--- config.mk ---
export PLATFORM = asap7
export DESIGN_NAME = hilo_muldiv_seq
export DESIGN_NICKNAME = d
export VERILOG_FILES = /design/src/rtl/cpu_pkg.sv /design/src/rtl/muldiv_core.sv /design/src/rtl/hilo_muldiv_seq.sv
export SDC_FILE = /design/constraint.sdc
export NUM_CORES = 1
export LEC_CHECK = 0
export ABC_CLOCK_PERIOD_IN_PS = 1030
export BUFFER_PORTS_ARGS = -buffer_cell BUFx4_ASAP7_75t_R
export CORE_MARGIN = 0.5
export CORE_UTILIZATION = 50
export CORNER = WC
export DETAILED_ROUTE_END_ITERATION = 8
export PLACE_DENSITY = 0.84
export SKIP_LAST_GASP = 1
export SLEW_MARGIN = 15
export SYNTH_ARGS = -nofsm -noshare
export SYNTH_HDL_FRONTEND = slang
export SYNTH_SLANG_ARGS = --single-unit
--- constraint.sdc ---
# times in ps, capacitances in fF
create_clock -name clk -period 1030 [get_ports clk]
set_clock_uncertainty 15 [all_clocks]
set_input_delay 51.5 -clock clk [delete_from_list [all_inputs] [get_ports clk]]
set_output_delay 51.5 -clock clk [all_outputs]
set_load 1 [all_outputs]
--- src/rtl/cpu_pkg.sv ---
// Purpose: shared CPU types and helpers for the HI/LO multiply/divide unit.
// Contents: op and state enums, iteration count, two's-complement negate.
package cpu_pkg;

    localparam int unsigned CPU_WIDTH    = 32;
    localparam int unsigned MULDIV_ITERS = CPU_WIDTH;
    localparam int unsigned CPU_DWIDTH   = 2 * CPU_WIDTH;

    typedef enum logic [1:0] {
        MULT  = 2'd0,
        MULTU = 2'd1,
        DIV   = 2'd2,
        DIVU  = 2'd3
    } muldiv_op_t;

    typedef enum logic [1:0] {
        IDLE = 2'd0,
        CALC = 2'd1,
        FIX  = 2'd2
    } muldiv_state_t;

    // Modular two's-complement negate on a double-width value.
    function automatic logic [CPU_DWIDTH-1:0] neg2c(input logic [CPU_DWIDTH-1:0] x);
        return ~x + CPU_DWIDTH'(1);
    endfunction

endpackage

--- src/rtl/muldiv_core.sv ---
// Purpose: iterative magnitude datapath shared by multiply and divide.
// Ports: clk/rst, i_load (capture operands), i_step (one iteration),
//        i_is_div (select restoring divide vs shift-add multiply),
//        i_a/i_b operands, o_hi/o_lo raw accumulator halves.
// Multiply: {o_hi,o_lo} becomes a*b. Divide: o_hi = remainder, o_lo = quotient.
module muldiv_core #(
    parameter int unsigned WIDTH = 32
) (
    input  logic             clk,
    input  logic             rst,
    input  logic             i_load,
    input  logic             i_step,
    input  logic             i_is_div,
    input  logic [WIDTH-1:0] i_a,
    input  logic [WIDTH-1:0] i_b,
    output logic [WIDTH-1:0] o_hi,
    output logic [WIDTH-1:0] o_lo
);

    logic [WIDTH-1:0] r_hi;
    logic [WIDTH-1:0] r_lo;
    logic [WIDTH-1:0] r_opnd;

    logic [WIDTH:0]   w_mul_sum;
    logic [WIDTH:0]   w_mul_t;
    logic [WIDTH:0]   w_div_r2;
    logic [WIDTH:0]   w_div_diff;
    logic [WIDTH-1:0] w_hi_nxt;
    logic [WIDTH-1:0] w_lo_nxt;

    // One iteration: hi is the upper accumulator (mul) or partial remainder (div),
    // lo holds the multiplier bits being consumed (mul) or dividend/quotient (div).
    always_comb begin
        w_hi_nxt   = r_hi;
        w_lo_nxt   = r_lo;
        w_mul_sum  = {1'b0, r_hi} + {1'b0, r_opnd};
        w_mul_t    = r_lo[0] ? w_mul_sum : {1'b0, r_hi};
        w_div_r2   = {r_hi, r_lo[WIDTH-1]};
        w_div_diff = w_div_r2 - {1'b0, r_opnd};
        if (i_is_div) begin
            if (!w_div_diff[WIDTH]) begin
                w_hi_nxt = w_div_diff[WIDTH-1:0];
                w_lo_nxt = {r_lo[WIDTH-2:0], 1'b1};
            end else begin
                w_hi_nxt = w_div_r2[WIDTH-1:0];
                w_lo_nxt = {r_lo[WIDTH-2:0], 1'b0};
            end
        end else begin
            // Carry out of the add shifts into hi's MSB.
            w_hi_nxt = w_mul_t[WIDTH:1];
            w_lo_nxt = {w_mul_t[0], r_lo[WIDTH-1:1]};
        end
    end

    // Datapath registers.
    always_ff @(posedge clk or posedge rst) begin
        if (rst) begin
            r_hi   <= '0;
            r_lo   <= '0;
            r_opnd <= '0;
        end else if (i_load) begin
            r_hi   <= '0;
            r_lo   <= i_a;
            r_opnd <= i_b;
        end else if (i_step) begin
            r_hi   <= w_hi_nxt;
            r_lo   <= w_lo_nxt;
        end
    end

    assign o_hi = r_hi;
    assign o_lo = r_lo;

endmodule

--- src/rtl/hilo_muldiv_seq.sv ---
// Purpose: MIPS HI/LO multiply/divide sequencer; owns HI and LO.
// Ports: clk, rst (async, active-high); i_start/i_op/i_a/i_b issue from EX;
//        i_hi_we/i_lo_we/i_wdata for MTHI/MTLO; i_abort flush;
//        o_stall (combinational freeze), o_busy, o_done (one-cycle pulse), o_hi, o_lo.
module hilo_muldiv_seq
    import cpu_pkg::*;
#(
    parameter int unsigned WIDTH = MULDIV_ITERS
) (
    input  logic             clk,
    input  logic             rst,
    input  logic             i_start,
    input  logic [1:0]       i_op,
    input  logic [WIDTH-1:0] i_a,
    input  logic [WIDTH-1:0] i_b,
    input  logic             i_hi_we,
    input  logic             i_lo_we,
    input  logic [WIDTH-1:0] i_wdata,
    input  logic             i_abort,
    output logic             o_stall,
    output logic             o_busy,
    output logic             o_done,
    output logic [WIDTH-1:0] o_hi,
    output logic [WIDTH-1:0] o_lo
);

    localparam int unsigned CNT_W = (WIDTH > 1) ? $clog2(WIDTH) : 1;
    localparam int unsigned DW    = 2 * WIDTH;

    // Negate a single-width value through the shared double-width helper.
    function automatic logic [WIDTH-1:0] negw(input logic [WIDTH-1:0] x);
        return WIDTH'(neg2c(CPU_DWIDTH'(x)));
    endfunction

    muldiv_state_t    r_state;
    muldiv_state_t    w_next_state;
    muldiv_op_t       r_op;
    logic [CNT_W-1:0] r_cnt;
    logic             r_neg_q;
    logic             r_neg_r;
    logic             r_dbz;
    logic             r_done;
    logic [WIDTH-1:0] r_hi;
    logic [WIDTH-1:0] r_lo;

    logic             w_load;
    logic             w_step;
    logic             w_wb;
    muldiv_op_t       w_op;
    logic             w_is_div;
    logic             w_signed;
    logic             w_dbz;
    logic [WIDTH-1:0] w_a_in;
    logic [WIDTH-1:0] w_b_in;
    logic             w_core_div;
    logic [WIDTH-1:0] w_core_hi;
    logic [WIDTH-1:0] w_core_lo;
    logic [DW-1:0]    w_prod;
    logic [WIDTH-1:0] w_res_hi;
    logic [WIDTH-1:0] w_res_lo;

    // Issue decode; divide-by-zero keeps the raw dividend so it can be returned in HI.
    always_comb begin
        w_op     = muldiv_op_t'(i_op);
        w_is_div = (w_op == DIV) || (w_op == DIVU);
        w_signed = (w_op == MULT) || (w_op == DIV);
        w_dbz    = w_is_div && (i_b == '0);
        w_a_in   = (w_signed && i_a[WIDTH-1] && !w_dbz) ? negw(i_a) : i_a;
        w_b_in   = (w_signed && i_b[WIDTH-1]) ? negw(i_b) : i_b;
    end

    // Next-state and control strobes; abort overrides everything.
    always_comb begin
        w_next_state = r_state;
        w_load       = 1'b0;
        w_step       = 1'b0;
        w_wb         = 1'b0;
        if (i_abort) begin
            w_next_state = IDLE;
        end else begin
            case (r_state)
                IDLE: begin
                    if (i_start) begin
                        w_load       = 1'b1;
                        w_next_state = w_dbz ? FIX : CALC;
                    end
                end
                CALC: begin
                    w_step = 1'b1;
                    if (r_cnt == '0) w_next_state = FIX;
                end
                FIX: begin
                    w_wb         = 1'b1;
                    w_next_state = IDLE;
                end
                default: w_next_state = IDLE;
            endcase
        end
    end

    assign w_core_div = (r_op == DIV) || (r_op == DIVU);

    muldiv_core #(
        .WIDTH (WIDTH)
    ) u_core (
        .clk      (clk),
        .rst      (rst),
        .i_load   (w_load),
        .i_step   (w_step),
        .i_is_div (w_core_div),
        .i_a      (w_a_in),
        .i_b      (w_b_in),
        .o_hi     (w_core_hi),
        .o_lo     (w_core_lo)
    );

    // Sign correction and result routing for the writeback cycle.
    always_comb begin
        w_prod   = {w_core_hi, w_core_lo};
        w_res_hi = w_core_hi;
        w_res_lo = w_core_lo;
        if (r_dbz) begin
            w_res_hi = w_core_lo;
            w_res_lo = '1;
        end else if (w_core_div) begin
            w_res_hi = r_neg_r ? negw(w_core_hi) : w_core_hi;
            w_res_lo = r_neg_q ? negw(w_core_lo) : w_core_lo;
        end else begin
            if (r_neg_q) w_prod = DW'(neg2c(CPU_DWIDTH'(w_prod)));
            w_res_hi = w_prod[DW-1:WIDTH];
            w_res_lo = w_prod[WIDTH-1:0];
        end
    end

    // State, counter, sign flags and architectural HI/LO.
    always_ff @(posedge clk or posedge rst) begin
        if (rst) begin
            r_state <= IDLE;
            r_op    <= MULT;
            r_cnt   <= '0;
            r_neg_q <= 1'b0;
            r_neg_r <= 1'b0;
            r_dbz   <= 1'b0;
            r_done  <= 1'b0;
            r_hi    <= '0;
            r_lo    <= '0;
        end else begin
            r_state <= w_next_state;
            r_done  <= w_wb;
            if (w_load) begin
                r_op    <= w_op;
                r_cnt   <= CNT_W'(WIDTH - 1);
                r_neg_q <= w_signed && (i_a[WIDTH-1] ^ i_b[WIDTH-1]);
                r_neg_r <= w_signed && w_is_div && i_a[WIDTH-1];
                r_dbz   <= w_dbz;
            end else if (w_step && (r_cnt != '0)) begin
                r_cnt   <= r_cnt - CNT_W'(1);
            end
            if (w_wb) begin
                r_hi <= w_res_hi;
                r_lo <= w_res_lo;
            end else if ((r_state == IDLE) && !i_abort) begin
                if (i_hi_we) r_hi <= i_wdata;
                if (i_lo_we) r_lo <= i_wdata;
            end
        end
    end

    assign o_busy  = (r_state != IDLE);
    // Combinational so the issuing cycle is already frozen.
    assign o_stall = !rst && (o_busy || i_start);
    assign o_done  = r_done;
    assign o_hi    = r_hi;
    assign o_lo    = r_lo;

    // EX is frozen while busy, so a new issue must never arrive then.
    a_no_start_when_busy: assert property (
        @(posedge clk) disable iff (rst) !(i_start && (r_state != IDLE))
    );

endmodule

==> flow_summary.html, run 1 <==
<table>
<tr><th>Metric</th><th>Value</th></tr>
<tr><th colspan="2">Place</th></tr>
<tr><td>Placer congestion estimate</td><td>0.615</td></tr>
<tr><td>Cell count after placement</td><td>2505</td></tr>
<tr><td>Port Buf Inserts</td><td>170</td></tr>
<tr><td>HPWL reported at the end of detailed placement</td><td>5160 um</td></tr>
<tr><th colspan="2">Logic synthesis</th></tr>
<tr><td>Dominant cell by count in the synthesized netlist</td><td>XNOR2x2</td></tr>
<tr><td>Ys flop type</td><td>DFFASRHQNx1</td></tr>
<tr><td>Mean instance size in the synthesized netlist</td><td>0.126 um^2</td></tr>
<tr><td>Adder and majority cell fraction of the synthesized area</td><td>0.0264</td></tr>
<tr><td>Area of the mapped netlist</td><td>264 um^2</td></tr>
<tr><td>Post-synthesis share of cell area spent on xor and xnor gates</td><td>0.164</td></tr>
<tr><td>Sequential element share of the synthesized area</td><td>0.247</td></tr>
<tr><td>Share of flip-flops with an asynchronous set or reset after synthesis</td><td>1.00</td></tr>
<tr><td>Area fraction in compound gates after synthesis</td><td>0.266</td></tr>
<tr><td>Post-synth cell types</td><td>38</td></tr>
<tr><td>Cell types with the largest area share after synthesis</td><td>DFFASRHQNx1 25%, XNOR2x2 12%, OA21x2 6.2%</td></tr>
<tr><td>Post-synthesis simple-gate area fraction</td><td>0.222</td></tr>
<tr><td>Commonest cells in the synthesized netlist</td><td>198 x XNOR2x2, 185 x AO21x1, 173 x INVx1</td></tr>
<tr><td>Instance count of the mapped netlist</td><td>2103</td></tr>
<tr><td>Area share of the largest cell type after synthesis</td><td>0.247</td></tr>
<tr><td>Main combinational cell family by area after synthesis</td><td>compound AO/OA/AOI/OAI gates</td></tr>
<tr><td>Number of warnings issued by yosys</td><td>1</td></tr>
<tr><td>Yosys top cell by area</td><td>DFFASRHQNx1</td></tr>
<tr><td>Register bit count reported by yosys</td><td>172</td></tr>
<tr><th colspan="2">Clocking</th></tr>
<tr><td>Number of clock sinks</td><td>172</td></tr>
<tr><td>Number of levels in the clock H-tree</td><td>4</td></tr>
<tr><td>Cell at the root of the clock tree</td><td>BUFx8</td></tr>
<tr><td>Source-to-sink clock delay at the later pin of the worst-skew pair</td><td>124 ps</td></tr>
<tr><td>TritonCTS clock tree</td><td>built</td></tr>
<tr><td>Worst-case clock buffer depth</td><td>2</td></tr>
<tr><td>Number of buffers created by CTS</td><td>17</td></tr>
<tr><td>Setup repair bufs after CTS</td><td>0</td></tr>
<tr><td>Clock transition time at the flip-flop clock pins of the worst setup and hold paths</td><td>23 ps</td></tr>
<tr><th colspan="2">Routing</th></tr>
<tr><td>Number of design rule violations left after detail routing</td><td>0</td></tr>
<tr><td>Routed len/inst</td><td>2.64 um</td></tr>
<tr><td>Via count of the routed design</td><td>22000</td></tr>
<tr><td>First-pass iteration count of the detailed router</td><td>5</td></tr>
<tr><td>Remaining antenna violation count</td><td>0</td></tr>
<tr><td>DRT Wirelength</td><td>6940 um</td></tr>
<tr><td>Via density</td><td>8.35</td></tr>
<tr><td>Detailed router's first-iteration violation count</td><td>760</td></tr>
<tr><th colspan="2">Setup path</th></tr>
<tr><td>Origin of the critical flop-to-flop path</td><td>u_core.r_opnd[0]</td></tr>
<tr><td>Worst setup path class</td><td>primary input to register</td></tr>
<tr><td>Maximum fanout along the worst path</td><td>32</td></tr>
<tr><td>Cell at the slowest stage of the critical path</td><td>OR5x1</td></tr>
<tr><td>Reg2Reg Setup Slack</td><td>160 ps</td></tr>
<tr><td>Critical path's largest stage delay</td><td>107 ps</td></tr>
<tr><td>Arrival time worst endpoint</td><td>976 ps</td></tr>
<tr><td>Worst reg2reg path depth</td><td>14</td></tr>
<tr><td>Cell-by-cell trace of the critical path</td><td>BUFx2 &gt; BUFx4 &gt; OR5x1 &gt; OR5x1 &gt; OR5x1 &gt; OR5x1 &gt; OR4x1 &gt; OR3x1 &gt; OR5x1 &gt; AND3x1 &gt; BUFx6f &gt; OA21x2 &gt; XOR2x2 &gt; OA222x2</td></tr>
<tr><td>Worst EP required</td><td>1094 ps</td></tr>
<tr><td>Type of destination of the critical path</td><td>register</td></tr>
<tr><td>Critical path's most frequent cell</td><td>OR5x1</td></tr>
<tr><td>Endpoint of the worst register-to-register path</td><td>u_core.o_hi[21]</td></tr>
<tr><td>Kind of launch point of the worst setup path</td><td>primary input</td></tr>
<tr><th colspan="2">STA</th></tr>
<tr><td>Relative slew margins</td><td>0.175</td></tr>
<tr><td>Transition time at the pin with the least slew margin</td><td>264 ps</td></tr>
<tr><td>Post-Route Setup TNS</td><td>0 ps</td></tr>
<tr><td>Hold Vio Cnt, Final</td><td>1</td></tr>
<tr><td>Final setup violating endpoints</td><td>0</td></tr>
<tr><td>Max-slew violation count</td><td>0</td></tr>
<tr><td>Fin crit period</td><td>912 ps</td></tr>
<tr><td>Post-route fraction of the period consumed by the critical path</td><td>0.885</td></tr>
<tr><td>RSZ-0062 raised after global routing</td><td>false</td></tr>
<tr><td>Worst hold slack</td><td>-0.344 ps</td></tr>
<tr><td>Highest Clock Rate</td><td>1100 MHz</td></tr>
<tr><th colspan="2">Power and ir drop</th></tr>
<tr><td>VDD IR-drop max</td><td>1.71 mV</td></tr>
<tr><td>Total power per unit cell area</td><td>5130 mW/mm^2</td></tr>
<tr><td>Standby leakage power</td><td>3370 nW</td></tr>
<tr><th colspan="2">Run status</th></tr>
<tr><td>Violations in the final reports</td><td>hold timing</td></tr>
<tr><td>Run status</td><td>complete, but fails checks</td></tr>
<tr><th colspan="2">Global routing</th></tr>
<tr><td>Wire length of the first global-routing pass</td><td>10400 um</td></tr>
<tr><td>Total global-route track usage</td><td>0.142</td></tr>
<tr><td>Largest net degree at the start of global routing</td><td>92</td></tr>
<tr><td>Vias in the first global route</td><td>19200</td></tr>
<tr><td>Overflow left after global routing</td><td>0</td></tr>
<tr><th colspan="2">Finish</th></tr>
<tr><td>Finished Layout Cells</td><td>2631</td></tr>
<tr><td>Total area of multi-input combinational cells</td><td>179 um^2</td></tr>
<tr><td>Seq. cell area</td><td>65.2 um^2</td></tr>
<tr><td>Area growth from synthesis to layout</td><td>14.6%</td></tr>
<tr><td>Number of antenna diodes</td><td>0</td></tr>
<tr><td>Layout net count</td><td>2556</td></tr>
<tr><td>Share of post-route cells with drive strength above 1</td><td>0.481</td></tr>
<tr><td>Number of filler cells placed in the layout</td><td>2411</td></tr>
<tr><th colspan="2">Die</th></tr>
<tr><td>Die Wd</td><td>24.0 um</td></tr>
<tr><td>Starting density of the core</td><td>0.509</td></tr>
<tr><td>Height of the die</td><td>24.0 um</td></tr>
<tr><td>Core box area</td><td>519 um^2</td></tr>
<tr><td>Area of the die</td><td>575 um^2</td></tr>
<tr><td>Placement Rows</td><td>84</td></tr>
<tr><td>Top-Level Pins</td><td>171</td></tr>
<tr><th colspan="2">Worst hold path</th></tr>
<tr><td>Class of the worst hold path</td><td>primary input to async pin</td></tr>
<tr><th colspan="2">Flow run</th></tr>
<tr><td>Max-cap violations</td><td>0</td></tr>
</table>
power breakdown:
| part | leakage (nW) | total (W) | internal, W | switching, W |
|---|---|---|---|---|
| Combinational | 2800 | 0.00105 | 0.000585 | 0.000462 |
| Sequential | 418 | 0.000320 | 0.000222 | 0.0000974 |
| Clock | 157 | 0.000184 | 0.000100 | 0.0000837 |
| Total | 3370 | 0.00155 | 0.000907 | 0.000643 |
layer usage:
metal | vias up | GRT usage | part of all wire | wire [um]
M2 | 11900 | 0.333 | 0.32 | 2250
M4 | 210 | 0.0392 | 0.15 | 1070
M1 | 7799 | - | - | -
M3 | 2042 | 0.293 | 0.50 | 3450
M6 | 0 | 0 | 0.0013 | 9
M7 | - | 0 | 0 | 0
M5 | 9 | 0.0261 | 0.023 | 159
placed cells by master (no fill, tap or decap), drive strengths merged, types with 8 or more instances in the layout:
master	n
AO221	35
AO222	10
OR3	67
OR5	10
OR2	69
OA22	42
BUF	341
AOI21	21
AO32	17
XNOR2	198
OA211	66
DFFASRHQN	172
OAI22	8
AND4	38
NAND2	160
INV	181
AND5	10
TIEHI	172
AND3	58
AO21	185
OR4	15
MAJ	50
OA21	161
OA222	17
XOR2	72
OAI21	35
AND2	134
NOR2	77
metrics by stage:
| stage | instance area, um^2 | setup WS [ps] | power (W) | utilization |
|---|---|---|---|---|
| detailed placement | 286 | 28.0 | 0.00135 | 0.552 |
| CTS | 301 | 123 | 0.00154 | 0.580 |
| finish | 303 | 118 | 0.00155 | 0.583 |
| global route | 303 | 107 | 0.00160 | 0.583 |
| global placement | 286 | 35.4 | 0.00133 | 0.552 |
| floorplan | 272 | 108 | 0.00119 | - |
critical path, delay by kind of cell:
family / cells / cell delay (ps)
simple gates: 8 / 658
xor+xnor: 1 / 49
buf+inv: 3 / 113
compound gates: 2 / 91
cell families after synthesis:
logic type,count (synthesis)
AO/OA/AOI/OAI,622
XOR/XNOR,270
adder cells (fa/ha/maj),52
buffers and inverters,339
flip-flops,172
other,1
AND/OR/NAND/NOR,647
timing repair:
item | in CTS | in global routing
hold endpoints to repair | 153 | 8
hold buffers | 84 | 8
gates resized for setup | 0 | 0
final cells by class:
class,count,share of cell area
inverters,173,0.0253
clock buffers,18,0.0182
repair buffers,323,0.0976
clock inverters,14,0.0102
tie cells,172,0.0249
well taps,168,0.0162
multi-input cells,1591,0.592
flip-flops and latches,172,0.215
state kept, by name, indices dropped and copies added, names as in the netlist:
register / cells
o_lo: 32
r_cnt: 5
u_core.o_hi: 32
r_op: 1
o_done: 1
u_core.o_lo: 32
r_dbz: 1
r_neg_q: 1
r_neg_r: 1
r_state: 2
u_core.r_opnd: 32
o_hi: 32
how the worst max path moves through the flow:
| stage | to | from |
|---|---|---|
| 2_1_floorplan | u_core.o_lo[6] | i_b[3] |
| 3_3_place_gp | u_core.o_lo[6] | i_b[3] |
| 3_5_place_dp | u_core.o_lo[6] | i_b[3] |
| 4_1_cts | u_core.o_lo[15] | i_b[3] |
| 5_1_grt | u_core.o_lo[2] | i_b[3] |
| 6_report | u_core.o_lo[2] | i_b[3] |
No activity file was read; power rests on OpenSTA's default activity.
==> run 2: changes to the inputs <==
--- a/config.mk
+++ b/config.mk
@@ -5,13 +5,14 @@
 export SDC_FILE = /design/constraint.sdc
 export NUM_CORES = 1
 export LEC_CHECK = 0
-export ABC_CLOCK_PERIOD_IN_PS = 1030
+export ABC_CLOCK_PERIOD_IN_PS = 960
 export BUFFER_PORTS_ARGS = -buffer_cell BUFx4_ASAP7_75t_R
 export CORE_MARGIN = 0.5
 export CORE_UTILIZATION = 50
 export CORNER = WC
 export DETAILED_ROUTE_END_ITERATION = 8
-export PLACE_DENSITY = 0.84
+export HOLD_SLACK_MARGIN = 10.0
+export PLACE_DENSITY = 0.81
 export SKIP_LAST_GASP = 1
 export SLEW_MARGIN = 15
 export SYNTH_ARGS = -nofsm -noshare
==> constraint.sdc (replaced) <==
# times in ps, capacitances in fF
create_clock -name clk -period 960 [get_ports clk]
set_clock_uncertainty 15 [all_clocks]
set_input_delay 48 -clock clk [delete_from_list [all_inputs] [get_ports clk]]
set_output_delay 48 -clock clk [all_outputs]
set_load 1 [all_outputs]
==> run 2 against run 1 <==
The run now ends clean; largest power group unchanged; clock power grew 4%; sequential power rose by 6.2%; combinational power grew 9%; first-iteration DRC count shrank 8.3%; routed wire length up 2.1%; design area rose by 2.0%.
==> flow_summary.html, run 2 (same netlist as run 1, synthesis figures left out) <==
<table>
<tr><th>Metric</th><th>Value</th></tr>
<tr><th colspan="2">STA</th></tr>
<tr><td>Relative slew margins</td><td>0.186 (+0.0110)</td></tr>
<tr><td>Transition time at the pin with the least slew margin</td><td>260 ps (-3.52 ps)</td></tr>
<tr><td>Highest Clock Rate</td><td>1110 MHz</td></tr>
<tr><td>RSZ-0062 raised after global routing</td><td>false</td></tr>
<tr><td>Fin crit period</td><td>902 ps</td></tr>
<tr><td>Post-route fraction of the period consumed by the critical path</td><td>0.940</td></tr>
<tr><td>Max-slew violation count</td><td>0 (unchanged)</td></tr>
<tr><td>Post-Route Setup TNS</td><td>0 ps (unchanged)</td></tr>
<tr><td>Final setup violating endpoints</td><td>0 (unchanged)</td></tr>
<tr><td>Hold Vio Cnt, Final</td><td>0 (-1)</td></tr>
<tr><th colspan="2">Routing</th></tr>
<tr><td>Routed length on M2</td><td>2350 um (+4.5%)</td></tr>
<tr><td>Number of design rule violations left after detail routing</td><td>0 (unchanged)</td></tr>
<tr><td>Via density</td><td>8.32 (-0.37%)</td></tr>
<tr><td>Routed len/inst</td><td>2.61 um (-1.2%)</td></tr>
<tr><td>First-pass iteration count of the detailed router</td><td>4 (-1)</td></tr>
<tr><td>DRT Wirelength</td><td>7090 um (+2.1%)</td></tr>
<tr><td>Via count of the routed design</td><td>22600 (+2.9%)</td></tr>
<tr><td>Detailed router's first-iteration violation count</td><td>697 (-8.3%)</td></tr>
<tr><td>Detailed-routed wire length on M3</td><td>3480 um (+0.84%)</td></tr>
<tr><td>Detailed-routed wire length on M4</td><td>1060 um (-1.5%)</td></tr>
<tr><td>Remaining antenna violation count</td><td>0 (unchanged)</td></tr>
<tr><th colspan="2">Die</th></tr>
<tr><td>Placement Rows</td><td>84 (unchanged)</td></tr>
<tr><td>Starting density of the core</td><td>0.509 (unchanged)</td></tr>
<tr><td>Top-Level Pins</td><td>171 (unchanged)</td></tr>
<tr><td>Area of the die</td><td>575 um^2 (unchanged)</td></tr>
<tr><td>Height of the die</td><td>24.0 um (unchanged)</td></tr>
<tr><td>Die Wd</td><td>24.0 um (unchanged)</td></tr>
<tr><td>Core box area</td><td>519 um^2 (unchanged)</td></tr>
<tr><th colspan="2">Setup path</th></tr>
<tr><td>Kind of launch point of the worst setup path</td><td>primary input</td></tr>
<tr><td>Worst EP required</td><td>1026 ps (-68 ps)</td></tr>
<tr><td>Maximum fanout along the worst path</td><td>5 (-84%)</td></tr>
<tr><td>Arrival time worst endpoint</td><td>968 ps (-7 ps)</td></tr>
<tr><td>Type of destination of the critical path</td><td>register</td></tr>
<tr><td>Worst setup path class</td><td>primary input to register</td></tr>
<tr><th colspan="2">Clocking</th></tr>
<tr><td>Number of clock sinks</td><td>172 (unchanged)</td></tr>
<tr><td>Number of buffers created by CTS</td><td>17 (unchanged)</td></tr>
<tr><td>Post-CTS Hold Buffers</td><td>145 (+73%)</td></tr>
<tr><td>Post-CTS Resized</td><td>0 (unchanged)</td></tr>
<tr><td>Worst-case clock buffer depth</td><td>2 (unchanged)</td></tr>
<tr><td>TritonCTS clock tree</td><td>built</td></tr>
<tr><td>Setup repair bufs after CTS</td><td>0 (unchanged)</td></tr>
<tr><td>Number of levels in the clock H-tree</td><td>4 (unchanged)</td></tr>
<tr><td>Clock transition time at the flip-flop clock pins of the worst setup and hold paths</td><td>22 ps (about the same)</td></tr>
<tr><td>Source-to-sink clock delay at the later pin of the worst-skew pair</td><td>127 ps (+3 ps)</td></tr>
<tr><td>Cell at the root of the clock tree</td><td>BUFx8</td></tr>
<tr><th colspan="2">Place</th></tr>
<tr><td>HPWL reported at the end of detailed placement</td><td>5210 um (+0.95%)</td></tr>
<tr><td>Cell count after placement</td><td>2515 (+0.40%)</td></tr>
<tr><td>Post-placement cell area</td><td>287 um^2 (+0.31%)</td></tr>
<tr><td>Port Buf Inserts</td><td>170 (unchanged)</td></tr>
<tr><td>Placer congestion estimate</td><td>0.621 (+0.99%)</td></tr>
<tr><th colspan="2">Finish</th></tr>
<tr><td>Most common cell after layout, fill and taps aside</td><td>BUFx2</td></tr>
<tr><td>Share of post-route cells with drive strength above 1</td><td>0.499 (+0.0175)</td></tr>
<tr><td>Area growth from synthesis to layout</td><td>16.9%</td></tr>
<tr><td>Layout net count</td><td>2642 (+3.4%)</td></tr>
<tr><td>Finished Layout Cells</td><td>2717 (+3.3%)</td></tr>
<tr><td>Commonest non-fill, non-tap cells in the layout</td><td>224 x BUFx2, 198 x XNOR2x2, 185 x AO21x1</td></tr>
<tr><td>Cell area after layout</td><td>309 um^2 (+2.0%)</td></tr>
<tr><td>Number of antenna diodes</td><td>0 (unchanged)</td></tr>
<tr><th colspan="2">Global routing</th></tr>
<tr><td>Overflow left after global routing</td><td>0 (unchanged)</td></tr>
<tr><td>Wire length of the first global-routing pass</td><td>10500 um (+1.1%)</td></tr>
<tr><td>Largest net degree at the start of global routing</td><td>87 (-5.4%)</td></tr>
<tr><td>Total global-route track usage</td><td>0.144 (+0.00190)</td></tr>
<tr><td>Vias in the first global route</td><td>19500 (+1.6%)</td></tr>
<tr><th colspan="2">Power and ir drop</th></tr>
<tr><td>VDD IR-drop max</td><td>1.95 mV (+14%)</td></tr>
<tr><td>Overall power consumption</td><td>0.00167 W (+7.7%)</td></tr>
<tr><td>Standby leakage power</td><td>3450 nW (+2.4%)</td></tr>
<tr><td>Total power per unit cell area</td><td>5420 mW/mm^2 (+5.5%)</td></tr>
<tr><th colspan="2">Flow run</th></tr>
<tr><td>Max-cap violations</td><td>0 (unchanged)</td></tr>
<tr><th colspan="2">Worst hold path</th></tr>
<tr><td>Class of the worst hold path</td><td>primary input to register</td></tr>
<tr><th colspan="2">Run status</th></tr>
<tr><td>Run status</td><td>completed</td></tr>
</table>
[run 2: worst paths after layout]
| kind | endpoint | from | slack [ps] | cells past startpoint |
|---|---|---|---|---|
| worst max-delay path | u_core.o_lo[31] | i_a[3] | 58 | 16 |
| worst min-delay path | o_lo[10] | i_wdata[10] | 13 | 4 |
| worst max register to register | o_hi[29] | u_core.o_lo[2] | 115 | 11 |
| worst min register to register | o_hi[10] | o_hi[10] | 70 | 1 |
| max in group asynchronous | u_core.o_lo[7] | rst | 664 | 6 |
| min in group asynchronous | r_cnt[3] | rst | 26 | 5 |
[run 2: metal layers]
layer	up-vias	global-route usage
M1	7971	-
M2	12400	0.343
M3	2053	0.290
M4	211	0.0412
M5	12	0.0281
M6	2	0.00166
M7	-	0.000193
[run 2: cell type report]
cell class / count / area (um^2)
clock inverter: 14 / 3.22
multi-input combinational: 1591 / 179
fill: 2461 / 210
tie: 172 / 7.52
sequential: 172 / 65.2
tap: 168 / 4.90
timing repair buffer: 409 / 35.6
clock buffer: 18 / 5.48
inverter: 173 / 7.67
[run 2: metrics by stage]
step	setup WS [ps]	utilization	hold WS [ps]
global placement	10.3	0.553	69.8
CTS	76.1	0.590	10.1
floorplan	41.4	-	41.5
global route	54.6	0.595	9.51
detailed placement	2.60	0.553	69.9
finish	57.7	0.595	13.4
[run 2: power breakdown]
group | internal [W] | switching [W] | total [W]
clock network | 0.000106 | 0.0000858 | 0.000192
registers | 0.000239 | 0.000101 | 0.000340
logic | 0.000633 | 0.000505 | 0.00114
total | 0.000977 | 0.000692 | 0.00167
[run 2: worst max-delay path, stage by stage]
cell     delay [ps]
BUFx2            24
BUFx4            42
OR5x1            92
OR5x1            97
OR5x1           102
OR4x1            86
OR5x1            99
OR4x1            78
OR3x1            57
OR2x2            44
OR3x1            47
BUFx2            30
AO21x1           30
BUFx2            31
AOI22x1          20
BUFx2            38
==> run 3: changes to the inputs <==
--- a/config.mk
+++ b/config.mk
@@ -7,6 +7,7 @@
 export LEC_CHECK = 0
 export ABC_CLOCK_PERIOD_IN_PS = 960
 export BUFFER_PORTS_ARGS = -buffer_cell BUFx4_ASAP7_75t_R
+export CORE_ASPECT_RATIO = 0.75
 export CORE_MARGIN = 0.5
 export CORE_UTILIZATION = 50
 export CORNER = WC
==> run 3 against run 2 <==
Sequential share of layout area about the same; total power rose by 0.66%; hold slack got worse by 2.5 ps; maximum frequency grew 4.5%; critical path type unchanged; largest cell class unchanged; largest power group unchanged.
==> flow_summary.html, run 3 (same netlist as run 1, synthesis figures left out) <==
<table>
<tr><th>Metric</th><th>Value</th></tr>
<tr><th colspan="2">Run status</th></tr>
<tr><td>Run status</td><td>completed</td></tr>
<tr><th colspan="2">Setup path</th></tr>
<tr><td>Kind of launch point of the worst setup path</td><td>primary input</td></tr>
<tr><td>Maximum fanout along the worst path</td><td>5 (unchanged)</td></tr>
<tr><td>Critical path's largest stage delay</td><td>101 ps (about the same)</td></tr>
<tr><td>Worst setup path class</td><td>primary input to register</td></tr>
<tr><td>Worst path buffer plus inverter count</td><td>4 (-1)</td></tr>
<tr><td>Type of destination of the critical path</td><td>register</td></tr>
<tr><td>Critical path's most frequent cell</td><td>OR5x1</td></tr>
<tr><td>Worst EP required</td><td>1022 ps (-4 ps)</td></tr>
<tr><td>Arrival time worst endpoint</td><td>926 ps (-42 ps)</td></tr>
<tr><td>Cell-by-cell trace of the critical path</td><td>BUFx2 &gt; BUFx4 &gt; OR5x1 &gt; OR5x1 &gt; OR5x1 &gt; OR4x1 &gt; OR5x1 &gt; OR4x1 &gt; OR3x1 &gt; OR2x2 &gt; OR3x1 &gt; BUFx2 &gt; AO21x1 &gt; BUFx2 &gt; AOI22x1</td></tr>
<tr><td>Crit path max-delay family</td><td>simple AND/OR/NAND/NOR gates</td></tr>
<tr><td>Cell at the slowest stage of the critical path</td><td>OR5x1</td></tr>
<tr><th colspan="2">STA</th></tr>
<tr><td>Fin crit period</td><td>864 ps (-38.6 ps)</td></tr>
<tr><td>Final setup violating endpoints</td><td>0 (unchanged)</td></tr>
<tr><td>Max-slew violation count</td><td>0 (unchanged)</td></tr>
<tr><td>Highest Clock Rate</td><td>1160 MHz (+4.5%)</td></tr>
<tr><td>Transition time at the pin with the least slew margin</td><td>267 ps (+6.45 ps)</td></tr>
<tr><td>RSZ-0062 raised after global routing</td><td>false</td></tr>
<tr><td>Relative slew margins</td><td>0.166 (-0.0202)</td></tr>
<tr><td>Hold Vio Cnt, Final</td><td>0 (unchanged)</td></tr>
<tr><td>Post-route fraction of the period consumed by the critical path</td><td>0.900 (-0.0402)</td></tr>
<tr><td>Worst hold slack</td><td>10.9 ps (-2.50 ps)</td></tr>
<tr><td>Post-Route Setup TNS</td><td>0 ps (unchanged)</td></tr>
<tr><th colspan="2">Global routing</th></tr>
<tr><td>Vias in the first global route</td><td>19800 (+1.1%)</td></tr>
<tr><td>Total global-route track usage</td><td>0.149 (+0.00525)</td></tr>
<tr><td>Wire length of the first global-routing pass</td><td>10900 um (+3.0%)</td></tr>
<tr><td>Overflow left after global routing</td><td>0 (unchanged)</td></tr>
<tr><td>Largest net degree at the start of global routing</td><td>66 (-24%)</td></tr>
<tr><th colspan="2">Die</th></tr>
<tr><td>Core box area</td><td>522 um^2 (+0.43%)</td></tr>
<tr><td>Top-Level Pins</td><td>171 (unchanged)</td></tr>
<tr><td>Placement Rows</td><td>73 (-13%)</td></tr>
<tr><td>Height of the die</td><td>20.9 um (-13%)</td></tr>
<tr><td>Starting density of the core</td><td>0.506 (-0.00219)</td></tr>
<tr><td>Die Wd</td><td>27.5 um (+15%)</td></tr>
<tr><td>Area of the die</td><td>576 um^2 (about the same)</td></tr>
<tr><th colspan="2">Routing</th></tr>
<tr><td>Remaining antenna violation count</td><td>0 (unchanged)</td></tr>
<tr><td>Detailed-routed wire length on M4</td><td>1450 um (+37%)</td></tr>
<tr><td>Via count of the routed design</td><td>22600 (+0.018%)</td></tr>
<tr><td>Via density</td><td>8.30 (-0.28%)</td></tr>
<tr><td>Detailed-routed wire length on M3</td><td>3250 um (-6.7%)</td></tr>
<tr><td>First-pass iteration count of the detailed router</td><td>4 (unchanged)</td></tr>
<tr><td>Routed length on M2</td><td>2380 um (+1.3%)</td></tr>
<tr><td>Detailed router's first-iteration violation count</td><td>755 (+8.3%)</td></tr>
<tr><td>DRT Wirelength</td><td>7250 um (+2.3%)</td></tr>
<tr><td>Routed len/inst</td><td>2.66 um (+2.0%)</td></tr>
<tr><td>Number of design rule violations left after detail routing</td><td>0 (unchanged)</td></tr>
<tr><th colspan="2">Power and ir drop</th></tr>
<tr><td>Portion of total power attributed to sequential cells</td><td>0.201 (-0.002)</td></tr>
<tr><td>Total power per unit cell area</td><td>5450 mW/mm^2 (+0.64%)</td></tr>
<tr><td>Clk network pwr share</td><td>0.114 (about the same)</td></tr>
<tr><td>Standby leakage power</td><td>3440 nW (-0.33%)</td></tr>
<tr><td>Share of total power in combinational logic</td><td>0.685 (+0.003)</td></tr>
<tr><td>VDD IR-drop max</td><td>3.04 mV (+56%)</td></tr>
<tr><td>Sw frac</td><td>0.417 (+0.00295)</td></tr>
<tr><td>Internal power</td><td>0.000979 W (+0.16%)</td></tr>
<tr><td>Net load switching power</td><td>0.000702 W (+1.4%)</td></tr>
<tr><th colspan="2">Clocking</th></tr>
<tr><td>Number of levels in the clock H-tree</td><td>4 (unchanged)</td></tr>
<tr><td>Setup repair bufs after CTS</td><td>0 (unchanged)</td></tr>
<tr><td>Number of clock sinks</td><td>172 (unchanged)</td></tr>
<tr><td>TritonCTS clock tree</td><td>built</td></tr>
<tr><td>Clock transition time at the flip-flop clock pins of the worst setup and hold paths</td><td>22 ps (about the same)</td></tr>
<tr><td>Number of buffers created by CTS</td><td>17 (unchanged)</td></tr>
<tr><td>Source-to-sink clock delay at the later pin of the worst-skew pair</td><td>132 ps (+4 ps)</td></tr>
<tr><td>Cell at the root of the clock tree</td><td>BUFx8</td></tr>
<tr><td>Worst-case clock buffer depth</td><td>2 (unchanged)</td></tr>
<tr><th colspan="2">Worst hold path</th></tr>
<tr><td>Class of the worst hold path</td><td>primary input to register</td></tr>
<tr><th colspan="2">Place</th></tr>
<tr><td>Placer congestion estimate</td><td>0.636 (+2.4%)</td></tr>
<tr><td>HPWL reported at the end of detailed placement</td><td>5430 um (+4.2%)</td></tr>
<tr><td>Post-placement cell area</td><td>288 um^2 (+0.23%)</td></tr>
<tr><td>Port Buf Inserts</td><td>170 (unchanged)</td></tr>
<tr><th colspan="2">Finish</th></tr>
<tr><td>Cell area after layout</td><td>309 um^2 (about the same)</td></tr>
<tr><td>Most common cell after layout, fill and taps aside</td><td>BUFx2</td></tr>
<tr><td>Area growth from synthesis to layout</td><td>17.0% (about the same)</td></tr>
<tr><td>Layout net count</td><td>2635 (-0.26%)</td></tr>
<tr><td>Number of antenna diodes</td><td>0 (unchanged)</td></tr>
<tr><td>Share of post-route cells with drive strength above 1</td><td>0.497 (-0.00138)</td></tr>
<tr><td>Commonest non-fill, non-tap cells in the layout</td><td>217 x BUFx2, 198 x XNOR2x2, 185 x AO21x1</td></tr>
<tr><th colspan="2">Flow run</th></tr>
<tr><td>Max-cap violations</td><td>0 (unchanged)</td></tr>
</table>
## run 3: cell count changes in the layout (fill, tap and decap cells not counted), moves of 2 or more
cell,change
INVx4,-2
BUFx2,-7
CKINVDCx6p67,+2
INVx5,+2
BUFx5,+2
CKINVDCx8,-2
## run 3: layout make-up
type | count | area, um^2
fill | 2476 | 213
multi-input combinational | 1591 | 179
sequential | 172 | 65.2
timing repair buffer | 402 | 34.9
inverter | 173 | 7.67
tie | 172 | 7.52
clock buffer | 18 | 5.51
tap | 183 | 5.34
clock inverter | 14 | 3.51
## run 3: routing by layer
metal	global-route usage	share of wire	vias up
M1	-	-	7957
M2	0.363	0.33	12100
M3	0.273	0.45	2306
M4	0.0725	0.20	222
M5	0.0281	0.024	0
M6	0	0	0
M7	0	0	-
## run 3: worst register-to-register path, stage by stage (launching register included)
cell         delay, ps
DFFASRHQNx1        113
INVx1               43
AND2x2              43
FAx1                36
MAJx2               57
OA211x2             57
OAI21x1             40
AOI21x1             48
OR2x2               48
AO221x2             86
BUFx3               64
AND3x1              33
XNOR2x2             42
AND3x1              42
AO221x1             36
## run 3: what timing repair did
| action | in CTS | in global routing |
|---|---|---|
| hold endpoints to repair | 188 | 38 |
| hold buffers | 130 | 24 |
| resized for setup | 0 | 0 |
## run 3: per-stage QoR
| stage | std cells | worst slack (ps) | power [W] | util |
|---|---|---|---|---|
| finish | 2725 | 96.4 | 0.00168 | 0.592 |
| global route | 2725 | 80.4 | 0.00173 | 0.592 |
| CTS | 2696 | 99.1 | 0.00166 | 0.588 |
| detailed placement | 2534 | 32.0 | 0.00146 | 0.552 |
| global placement | 2534 | 40.0 | 0.00144 | 0.552 |
| floorplan | 2274 | 41.4 | 0.00128 | - |
## run 3: power groups by stage
stage          logic (W)  clock network [W]  registers [W]
2_1_floorplan    0.00100                  0       0.000281
3_3_place_gp     0.00111                  0       0.000336
3_5_place_dp     0.00112                  0       0.000338
4_1_cts          0.00113           0.000191       0.000335
5_1_grt          0.00119           0.000198       0.000343
6_report         0.00115           0.000192       0.000338
## run 3: path summary, 6_finish.rpt
path / from / end / slack (ps) / cells past startpoint
min in group asynchronous: rst / r_cnt[4] / 30 / 5
worst max-delay path: i_a[3] / u_core.o_lo[31] / 96 / 15
worst min register to register: o_hi[10] / o_hi[10] / 73 / 1
worst min-delay path: i_b[11] / u_core.r_opnd[11] / 11 / 5
max in group asynchronous: rst / o_lo[10] / 657 / 6
worst max register to register: u_core.r_opnd[0] / u_core.o_hi[24] / 105 / 14
